## src/rtl/hpu_pkg.sv

```systemverilog
// Shared types for the HPU LSU data-memory arbiter: requester source, arbiter
// state and tag-FIFO entry layout.
package hpu_pkg;

  typedef enum logic {
    SRC_LD   = 1'b0,
    SRC_ATOM = 1'b1
  } dmem_src_e;

  typedef enum logic [1:0] {
    IDLE      = 2'd0,
    ATOM_RD   = 2'd1,
    ATOM_WAIT = 2'd2,
    ATOM_WR   = 2'd3
  } dmem_arb_state_e;

  typedef struct packed {
    dmem_src_e src;
    logic      discard;
  } dmem_tag_t;

endpackage

```

## src/rtl/hpu_lsu_dmem_tag_fifo.sv

```systemverilog
// In-order tag FIFO for outstanding data-memory reads. Flush marks every held
// entry as discard so its response is popped but not delivered.
module hpu_lsu_dmem_tag_fifo
  import hpu_pkg::*;
#(
  parameter int DEPTH = 4
) (
  input  logic      clk_i,
  input  logic      rst_i,
  input  logic      push,
  input  dmem_src_e push_src,
  input  logic      pop,
  input  logic      flush,
  output dmem_tag_t head,
  output logic      full,
  output logic      empty
);

  localparam int PTR_W = $clog2(DEPTH);
  localparam int CNT_W = PTR_W + 1;

  dmem_tag_t        mem_q [DEPTH];
  logic [PTR_W-1:0] wr_q, rd_q;
  logic [CNT_W-1:0] cnt_q;
  logic             do_push, do_pop;

  assign full    = (cnt_q == CNT_W'(DEPTH));
  assign empty   = (cnt_q == '0);
  assign head    = mem_q[rd_q];
  // A push into a full FIFO is only legal alongside a pop.
  assign do_pop  = pop && !empty;
  assign do_push = push && (!full || do_pop);

  always_ff @(posedge clk_i) begin
    if (rst_i) begin
      wr_q  <= '0;
      rd_q  <= '0;
      cnt_q <= '0;
      for (int i = 0; i < DEPTH; i++) mem_q[i] <= '0;
    end else begin
      if (flush)
        for (int i = 0; i < DEPTH; i++) mem_q[i].discard <= 1'b1;
      if (do_push) begin
        mem_q[wr_q].src     <= push_src;
        mem_q[wr_q].discard <= flush;
        wr_q                <= wr_q + PTR_W'(1);
      end
      if (do_pop) rd_q <= rd_q + PTR_W'(1);
      case ({do_push, do_pop})
        2'b10:   cnt_q <= cnt_q + CNT_W'(1);
        2'b01:   cnt_q <= cnt_q - CNT_W'(1);
        default: cnt_q <= cnt_q;
      endcase
    end
  end

endmodule

```

## src/rtl/hpu_lsu_dmem_arb.sv

```systemverilog
// Shared data-memory port arbiter for LSU loads, store drain and atomic RMW.
// Optional perf counters: define HPU_LSU_DMEM_ARB_PERF_EN.
module hpu_lsu_dmem_arb
  import hpu_pkg::*;
#(
  parameter int ADDR_WTH      = 32,
  parameter int DATA_WTH      = 32,
  parameter int MAX_OUTST     = 4,
  parameter int ST_STARVE_MAX = 8
) (
  input  logic                  clk_i,
  input  logic                  rst_i,
  input  logic                  flush_en_i,
  input  logic                  ld_req_i,
  input  logic [ADDR_WTH-1:0]   ld_addr_i,
  output logic                  ld_gnt_o,
  output logic                  ld_rvalid_o,
  output logic [DATA_WTH-1:0]   ld_rdata_o,
  input  logic                  st_req_i,
  input  logic [ADDR_WTH-1:0]   st_addr_i,
  input  logic [DATA_WTH-1:0]   st_wdata_i,
  input  logic [DATA_WTH/8-1:0] st_wstrb_i,
  output logic                  st_gnt_o,
  input  logic                  atom_req_i,
  input  logic [ADDR_WTH-1:0]   atom_addr_i,
  output logic                  atom_gnt_o,
  output logic                  atom_rvalid_o,
  output logic [DATA_WTH-1:0]   atom_rdata_o,
  input  logic                  atom_wvalid_i,
  input  logic [DATA_WTH-1:0]   atom_wdata_i,
  output logic                  atom_wdone_o,
  output logic                  mem_req_o,
  output logic                  mem_we_o,
  output logic [ADDR_WTH-1:0]   mem_addr_o,
  output logic [DATA_WTH-1:0]   mem_wdata_o,
  output logic [DATA_WTH/8-1:0] mem_wstrb_o,
  input  logic                  mem_ready_i,
  input  logic                  mem_rvalid_i,
  input  logic [DATA_WTH-1:0]   mem_rdata_i,
  output logic                  busy_o
`ifdef HPU_LSU_DMEM_ARB_PERF_EN
  ,
  output logic [31:0]           perf_st_starve_cnt_o,
  output logic [31:0]           perf_rd_full_stall_cnt_o
`endif
);

  localparam int SC_W = $clog2(ST_STARVE_MAX + 1);

  dmem_arb_state_e     state_q, state_d;
  logic [SC_W-1:0]     starve_q;
  logic [ADDR_WTH-1:0] atom_addr_q;
  logic                sel_ld, sel_st, sel_at_rd, sel_at_wr;
  logic                st_starved, rd_ok;
  logic                fifo_full, fifo_empty, fifo_pop, hd_disc, rsp_ld, rsp_at;
  dmem_tag_t           fifo_head;

  assign st_starved = (starve_q == SC_W'(ST_STARVE_MAX));
  // A response popping this cycle frees the slot a new read would take.
  assign rd_ok      = !fifo_full || mem_rvalid_i;

  assign fifo_pop = mem_rvalid_i && !fifo_empty && !rst_i;
  assign hd_disc  = fifo_head.discard || flush_en_i;
  assign rsp_ld   = fifo_pop && (fifo_head.src == SRC_LD);
  assign rsp_at   = fifo_pop && (fifo_head.src == SRC_ATOM);

  always_comb begin
    state_d     = state_q;
    sel_ld      = 1'b0;
    sel_st      = 1'b0;
    sel_at_rd   = 1'b0;
    sel_at_wr   = 1'b0;
    mem_we_o    = 1'b0;
    mem_addr_o  = '0;
    mem_wdata_o = '0;
    mem_wstrb_o = '0;
    if (!rst_i) begin
      case (state_q)
        IDLE: begin
          if (st_req_i && st_starved)           sel_st  = 1'b1;
          else if (atom_req_i && !flush_en_i)   state_d = ATOM_RD;
          else if (ld_req_i && !flush_en_i && rd_ok) sel_ld = 1'b1;
          else if (st_req_i)                    sel_st  = 1'b1;
        end
        ATOM_RD: begin
          if (flush_en_i) state_d = IDLE;
          else if (rd_ok) begin
            sel_at_rd = 1'b1;
            if (mem_ready_i) state_d = ATOM_WAIT;
          end
        end
        ATOM_WAIT: begin
          if (rsp_at) state_d = hd_disc ? IDLE : ATOM_WR;
        end
        ATOM_WR: begin
          if (flush_en_i) state_d = IDLE;
          else if (atom_wvalid_i) begin
            sel_at_wr = 1'b1;
            if (mem_ready_i) state_d = IDLE;
          end
        end
        default: state_d = IDLE;
      endcase
    end
    if (sel_ld) mem_addr_o = ld_addr_i;
    if (sel_at_rd) mem_addr_o = atom_addr_i;
    if (sel_st) begin
      mem_we_o    = 1'b1;
      mem_addr_o  = st_addr_i;
      mem_wdata_o = st_wdata_i;
      mem_wstrb_o = st_wstrb_i;
    end
    if (sel_at_wr) begin
      mem_we_o    = 1'b1;
      mem_addr_o  = atom_addr_q;
      mem_wdata_o = atom_wdata_i;
      mem_wstrb_o = '1;
    end
  end

  assign mem_req_o    = sel_ld || sel_st || sel_at_rd || sel_at_wr;
  assign ld_gnt_o     = sel_ld && mem_ready_i;
  assign st_gnt_o     = sel_st && mem_ready_i;
  assign atom_gnt_o   = sel_at_rd && mem_ready_i;
  assign atom_wdone_o = sel_at_wr && mem_ready_i;

  assign ld_rvalid_o   = rsp_ld && !hd_disc;
  assign atom_rvalid_o = rsp_at && !hd_disc;
  assign ld_rdata_o    = ld_rvalid_o ? mem_rdata_i : '0;
  assign atom_rdata_o  = atom_rvalid_o ? mem_rdata_i : '0;
  assign busy_o        = !rst_i && ((state_q != IDLE) || !fifo_empty);

  always_ff @(posedge clk_i) begin
    if (rst_i) begin
      state_q     <= IDLE;
      starve_q    <= '0;
      atom_addr_q <= '0;
    end else begin
      state_q <= state_d;
      if (st_gnt_o)                        starve_q <= '0;
      else if (st_req_i && !st_starved)    starve_q <= starve_q + SC_W'(1);
      if (atom_gnt_o) atom_addr_q <= atom_addr_i;
    end
  end

  hpu_lsu_dmem_tag_fifo #(.DEPTH(MAX_OUTST)) u_tag_fifo (
    .clk_i    (clk_i),
    .rst_i    (rst_i),
    .push     (ld_gnt_o || atom_gnt_o),
    .push_src (atom_gnt_o ? SRC_ATOM : SRC_LD),
    .pop      (fifo_pop),
    .flush    (flush_en_i),
    .head     (fifo_head),
    .full     (fifo_full),
    .empty    (fifo_empty)
  );

`ifdef HPU_LSU_DMEM_ARB_PERF_EN
  logic rd_want;
  assign rd_want = !rst_i && !flush_en_i &&
                   (((state_q == IDLE) && ld_req_i && !atom_req_i && !(st_req_i && st_starved)) ||
                    (state_q == ATOM_RD));

  always_ff @(posedge clk_i) begin
    if (rst_i) begin
      perf_st_starve_cnt_o     <= '0;
      perf_rd_full_stall_cnt_o <= '0;
    end else begin
      if (st_req_i && st_starved && (perf_st_starve_cnt_o != '1))
        perf_st_starve_cnt_o <= perf_st_starve_cnt_o + 32'd1;
      if (rd_want && !rd_ok && (perf_rd_full_stall_cnt_o != '1))
        perf_rd_full_stall_cnt_o <= perf_rd_full_stall_cnt_o + 32'd1;
    end
  end
`endif

endmodule
```

## config.mk

```make
export PLATFORM = asap7
export DESIGN_NAME = hpu_lsu_dmem_arb
export DESIGN_NICKNAME = d
export VERILOG_FILES = /design/src/rtl/hpu_pkg.sv /design/src/rtl/hpu_lsu_dmem_tag_fifo.sv /design/src/rtl/hpu_lsu_dmem_arb.sv
export SDC_FILE = /design/constraint.sdc
export NUM_CORES = 1
export LEC_CHECK = 0
export ABC_CLOCK_PERIOD_IN_PS = 820
export BUFFER_PORTS_ARGS = -buffer_cell BUFx2_ASAP7_75t_R
export CORE_AREA = 1 1 15.7 15.9
export CORNER = TC
export DETAILED_ROUTE_END_ITERATION = 16
export DIE_AREA = 0 0 16.7 16.9
export PLACE_DENSITY_LB_ADDON = 0.25
export SLEW_MARGIN = 40
export SYNTH_ARGS = -nofsm -noshare
export SYNTH_HDL_FRONTEND = slang
export SYNTH_SLANG_ARGS = --single-unit
```

## constraint.sdc

```tcl
# times in ps, capacitances in fF
create_clock -name clk_i -period 820 [get_ports clk_i]
set_input_delay 82 -clock clk_i [delete_from_list [all_inputs] [get_ports clk_i]]
set_output_delay 82 -clock clk_i [all_outputs]
set_load 5 [all_outputs]
```

[After elaboration in Yosys (flattened, before gate mapping)]
Memory sizes are Yosys's and may differ from the RTL's. A register that Yosys moved wholly into a read port is not among the register bits.
Index checks and enable logic that the tools add are counted.
Storage, ports and cells
  output and inout port bits: 141
  bits in registers: 45
  bits in writable memories: 8
  memories: 1
  logic and storage cells: 131
  input port bits: 205
Operators by class
  equality and inequality tests: 14
  add/subtract/negate cells: 5
  muxes and demuxes: 61
  reductions and logical operators: 39
  bitwise gates (word level): 5
Memory list
  u_tag_fifo.mem_q: depth 4, bits a word 2, read ports 1, clocked after Yosys merged registers in 1, wr ports 4, line hpu_lsu_dmem_tag_fifo.sv:22  | dmem_tag_t mem_q [DEPTH];
Operators by type and width (count)
  $mux W32: 8
  $mux W1: 34
  $mux W2: 15
  $logic_and A1 B1 Y1: 18
  $ne A3 B3 Y1 const B: 4
  $logic_or A1 B1 Y1: 8
  $mux W4: 2
  $pmux W2 S4: 1
  $reduce_and A7 Y1: 1
  $eq A2 B2 Y1 const B: 3
  $logic_not A1 Y1: 6
  $ne A2 B2 Y1 const B: 3
  $pmux W3 S2: 1
  $add A2 B1 Y2 const B: 2
  $add A4 B1 Y4 const B: 1
  $eq A2 B1 Y1 const B: 2
  $eq A4 B4 Y1 const B: 1
  $or A1 B1 Y1: 4
  $reduce_bool A2 Y1: 2
  $reduce_or A2 Y1: 2
  $add A3 B1 Y3 const B: 1
  $eq A3 B3 Y1 const B: 1
  $logic_not A3 Y1: 1
  $sub A3 B1 Y3 const B: 1
  2 further kinds: 2

[Longest topological paths before layout]
  depth after elaboration: 17
  mapped depth: 8
  mapped depth without buffers: 6

[Cells and area by module]
Synthesis repeated with hierarchy kept, for this count alone.
Unflattened totals
  cells, all modules: 564
  area total of the unflattened synthesis: 64.954 um2
Modules (own cells, without submodules)
  hpu_lsu_dmem_arb: instances 1, cells each 454, area each 51.132 um2
  hpu_lsu_dmem_tag_fifo: instances 1, cells each 110, area each 13.822 um2

[Worst setup path before layout]
OpenSTA, ideal clock, no wires.
  path kind: input to output
  from: input flush_en_i
  to: output mem_wdata_o[31]
  slack: 442.7 ps
  buffers on the path: 3
  required time: 738.0 ps
  stages: 8
  data arrival time: 295.3 ps
  cell sequence: BUFx6f -> INVx4 -> OA211x2 -> OAI21x1 -> AND4x1 -> BUFx3 -> BUFx3 -> AO22x1
Between the ends
  longest elaborated chain between the ends: 10
  elaborated cells on any way between the ends: 14
RTL lines
  start: declaration: line hpu_lsu_dmem_arb.sv:13  | input logic flush_en_i,
  $logic_not A1 Y1: line hpu_lsu_dmem_arb.sv:81, hpu_lsu_dmem_arb.sv:82
  $logic_and A1 B1 Y1 (2 in a row): line hpu_lsu_dmem_arb.sv:82  | else if (ld_req_i && !flush_en_i && rd_ok) sel_ld = 1'b1;
  $mux W1: line hpu_lsu_dmem_arb.sv:82
  $mux W1: line hpu_lsu_dmem_arb.sv:81  | else if (atom_req_i && !flush_en_i) state_d = ATOM_RD;
  $mux W1: line hpu_lsu_dmem_arb.sv:80  | if (st_req_i && st_starved) sel_st = 1'b1;
  $mux W1: line hpu_lsu_dmem_arb.sv:78  | case (state_q)
  $mux W1: line hpu_lsu_dmem_arb.sv:77  | if (!rst_i) begin
  $mux W32: line hpu_lsu_dmem_arb.sv:107  | if (sel_st) begin
  $mux W32 *: line hpu_lsu_dmem_arb.sv:113  | if (sel_at_wr) begin
  end: declaration: line hpu_lsu_dmem_arb.sv:35  | output logic [DATA_WTH-1:0] mem_wdata_o,
Every way passes the cells marked *; elsewhere a longest branch is shown, timed or not.

[Worst setup path after layout]
  from: input rst_i
  to: output mem_addr_o[2]
Between the ends
  longest elaborated chain between the ends: 5
  elaborated cells on any way between the ends: 8
RTL lines
  start: declaration: line hpu_lsu_dmem_arb.sv:12  | input logic rst_i,
  $mux W1: line hpu_lsu_dmem_arb.sv:77
  $mux W32: line hpu_lsu_dmem_arb.sv:105  | if (sel_ld) mem_addr_o = ld_addr_i;
  $mux W32: line hpu_lsu_dmem_arb.sv:106  | if (sel_at_rd) mem_addr_o = atom_addr_i;
  $mux W32: line hpu_lsu_dmem_arb.sv:107
  $mux W32 *: line hpu_lsu_dmem_arb.sv:113
  end: declaration: line hpu_lsu_dmem_arb.sv:34  | output logic [ADDR_WTH-1:0] mem_addr_o,
Marked as above.

==> results.ini <==
[synthesis]
ys_warn_count = 1
syn_inst = 510
synth_top_area_cell = DFFHQNx1
synth_top_area_share_pct = 25.37
synthDistinctLibCells = 45
async_flop_share_pct = 0
synth.ff_latch_count = 55
syn-num-nets = 715
synth_flop_cell = DFFHQNx1
synthesis.area_um2 = 63.20
yosysSeqAreaShare_pct = 25.37
synth_area_per_cell_um2 = 0.1239
ys_top_cells_by_area = DFFHQNx1 25%, AND2x2 9.0%, AO222x2 8.9%

[timing]
worst_pin_slew_ps = 179.0
finClkSkew_ps = 4.804
timing.final.ws_setup_ps = 270.3
holdWs_ps = 53.91
maxSlewViolCount = 0
fin_crit_sh_pct = 67.04
fin_crit_ps = 549.7
max_slew_margin_pct = 44.07
max_freq_mhz = 1819
setup_viol = 0
rsz0062_at_grt = no
finalHoldViolations = 0
setup_tns_ps = 0

[floorplanning]
start_util_pct = 29.62
placementRows = 54
dieArea_um2 = 282.2
core_um2 = 213.4
dieHeight_um = 16.90
die_w_um = 16.70
top_level_ports = 346

[clocking]
h-tree-depth = 2
cts_resized = 0
postCtsHoldBufs = 0
cts_setup_buffers = 0
root_buffer = BUFx4
clkSlewWorstSetupHoldPaths_ps = 32
clock-sinks = 55
clock_path_buffers = 2
cts_buffers = 5
clkLatencyLatePin_ps = 61
cts_tree = built

[drt]
via_per_inst = 6.777
routed_wl_um = 1961
num_vias = 6296
drt_iter0_markers = 135
post-route-drc-count = 0
wl_per_cell_um = 2.111
drt-pass1-iter-count = 4
drt.antenna.violating_nets = 0

[worst_setup_path]
required_ps = 738
cp_common_cell = BUFx6f
path_buf_inv = 6
rrSetupSlack_ps = 423
cp_max_fo = 49
cpPeakStageDelay_ps = 75
critPathLaunchType = input port
crit_chain = BUFx2, INVx2, OA21x2, AND3x1, BUFx6f, BUFx6f, BUFx6f, AO222x2, AO21x1, BUFx2
cp-end-kind = output port
critPathSlowestCell = INVx2
r2r_end = u_tag_fifo.cnt_q[2]$_SDFFE_PP0P_
arrival_ps = 468
reg2reg_depth = 7
crit_family = buffers and inverters
worstSetupPathType = input port to output port
timing.rr.start = state_q[0]$_SDFFE_PP0P_

[hold_path]
min_to = starve_q[0]$_SDFFE_PP0P_
hold_start = st_req_i
hold_depth = 3
hold_path_class = input port to flop

[pwr]
vdd_drop_max_v = 0.001025
p_leak_nw = 99.73
p_per_area_nw_per_um2 = 3062

[finish]
final_nets = 1025
antennaDiodeCount = 0
fin_cells = 929
final_common_cell = BUFx2
area.growth.synth_to_final_pct = 41.94
nFillCells = 1096
final_cell_mix = 345 x BUFx2, 65 x AND2x2, 55 x DFFHQNx1
design_area_um2 = 89.71
drive_gt1_share_pct = 73.93

[grt]
grt_pass1_wl_um = 2964
grt.overflow.total = 0
track_usage_pct = 7.869
grt_max_degree = 76
grt_pass1_vias = 5948

[place]
place_ws_ps = 267.0
place_inst = 919
dp_hpwl_um = 1549
io_buffers = 345
placed_area_um2 = 88.05
gp_congestion = 0.5578

[status]
outcome = completed

[job]
max_cap_viol_count = 0

## per-layer routing
metal  vias to the layer above  track usage (%)  part of all wire, %  routed length (µm)
M2                        3156            17.37                   36                 700
M6                           0                0                    0                   0
M1                        2469                -                    -                   -
M7                           -                0                    0                   0
M3                         478            14.36                   43                 842
M4                         193            3.298                   13                 246
M5                           0            3.688                  8.8                 172
## worst reg2reg max path: stages (launching register included)
cell and delay (ps):
DFFHQNx1 89, NOR2x2 33, AND2x2 34, NAND3x2 79, INVx2 17, BUFx3 44, OR4x1 64, OA211x2 38
## synthesized netlist by cell type, types with 3 or more instances
library cell,instances
AO222x2,32
OAI21x1,6
OR2x2,41
BUFx2,35
BUFx3,10
OR3x1,8
AND3x1,4
AND4x1,4
AND2x4,9
INVx1,47
XNOR2x2,4
NOR2x1,5
OA211x2,43
NAND2x1,12
OA21x2,6
OR4x1,5
AND5x1,3
AOI21x1,3
AND2x2,65
AO21x1,45
BUFx6f,4
AOI211x1,7
AO22x2,31
DFFHQNx1,55
## state kept, by name, summed over array words and instances (netlist names), named ones only
| signal | flops |
|---|---|
| u_tag_fifo.cnt_q | 3 |
| u_tag_fifo.wr_q | 2 |
| state_q | 2 |
| starve_q | 4 |
| u_tag_fifo.rd_q | 2 |
| atom_addr_q | 32 |
| u_tag_fifo.mem_q | 8 |
## worst max-delay path by stage
stage                     startpoint         endpoint  slack, ps  depth (start not counted)
after global placement         rst_i    mem_addr_o[4]        226                          7
final                          rst_i    mem_addr_o[2]        270                         10
after global routing           rst_i       atom_gnt_o        248                          7
after floorplan           flush_en_i  mem_wdata_o[31]        443                          8
after detailed placement       rst_i       atom_gnt_o        267                          7
after CTS                      rst_i       atom_gnt_o        267                          7
## final cells by class
cell class | instances | area, µm² | share of cell area [%]
clock inverters | 2 | 0.4520 | 0.5038
multi-input cells | 354 | 40.66 | 45.33
well taps | 108 | 3.149 | 3.510
flip-flops and latches | 55 | 16.04 | 17.88
inverters | 50 | 2.260 | 2.519
clock buffers | 6 | 0.6269 | 0.6988
repair buffers | 354 | 26.52 | 29.56
## where the power goes
group | internal, mW | total (mW) | leakage [nW] | switching [mW]
sequential | 0.0892 | 0.0966 | 12.1 | 0.00745
clock | 0.0154 | 0.0431 | 1.04 | 0.0278
combinational | 0.0631 | 0.135 | 86.6 | 0.0718
## cells by family (layout without fill, tap and decap cells)
group	Yosys count	after routing	share of synthesized area, %
AO/OA/AOI/OAI	181	181	36.86
XOR/XNOR	5	5	1.269
buffers and inverters	101	412	10.29
flip-flops	55	55	25.37
AND/OR/NAND/NOR	168	168	26.21
## stage by stage
stage,util (%),total power [mW]
6_report,42.05,0.2747
5_1_grt,42.05,0.2843
4_1_cts,41.77,0.2749
3_5_place_dp,41.27,0.2337
3_3_place_gp,41.06,0.2331
2_1_floorplan,-,0.1966
Power figures use the tool's default switching activity.
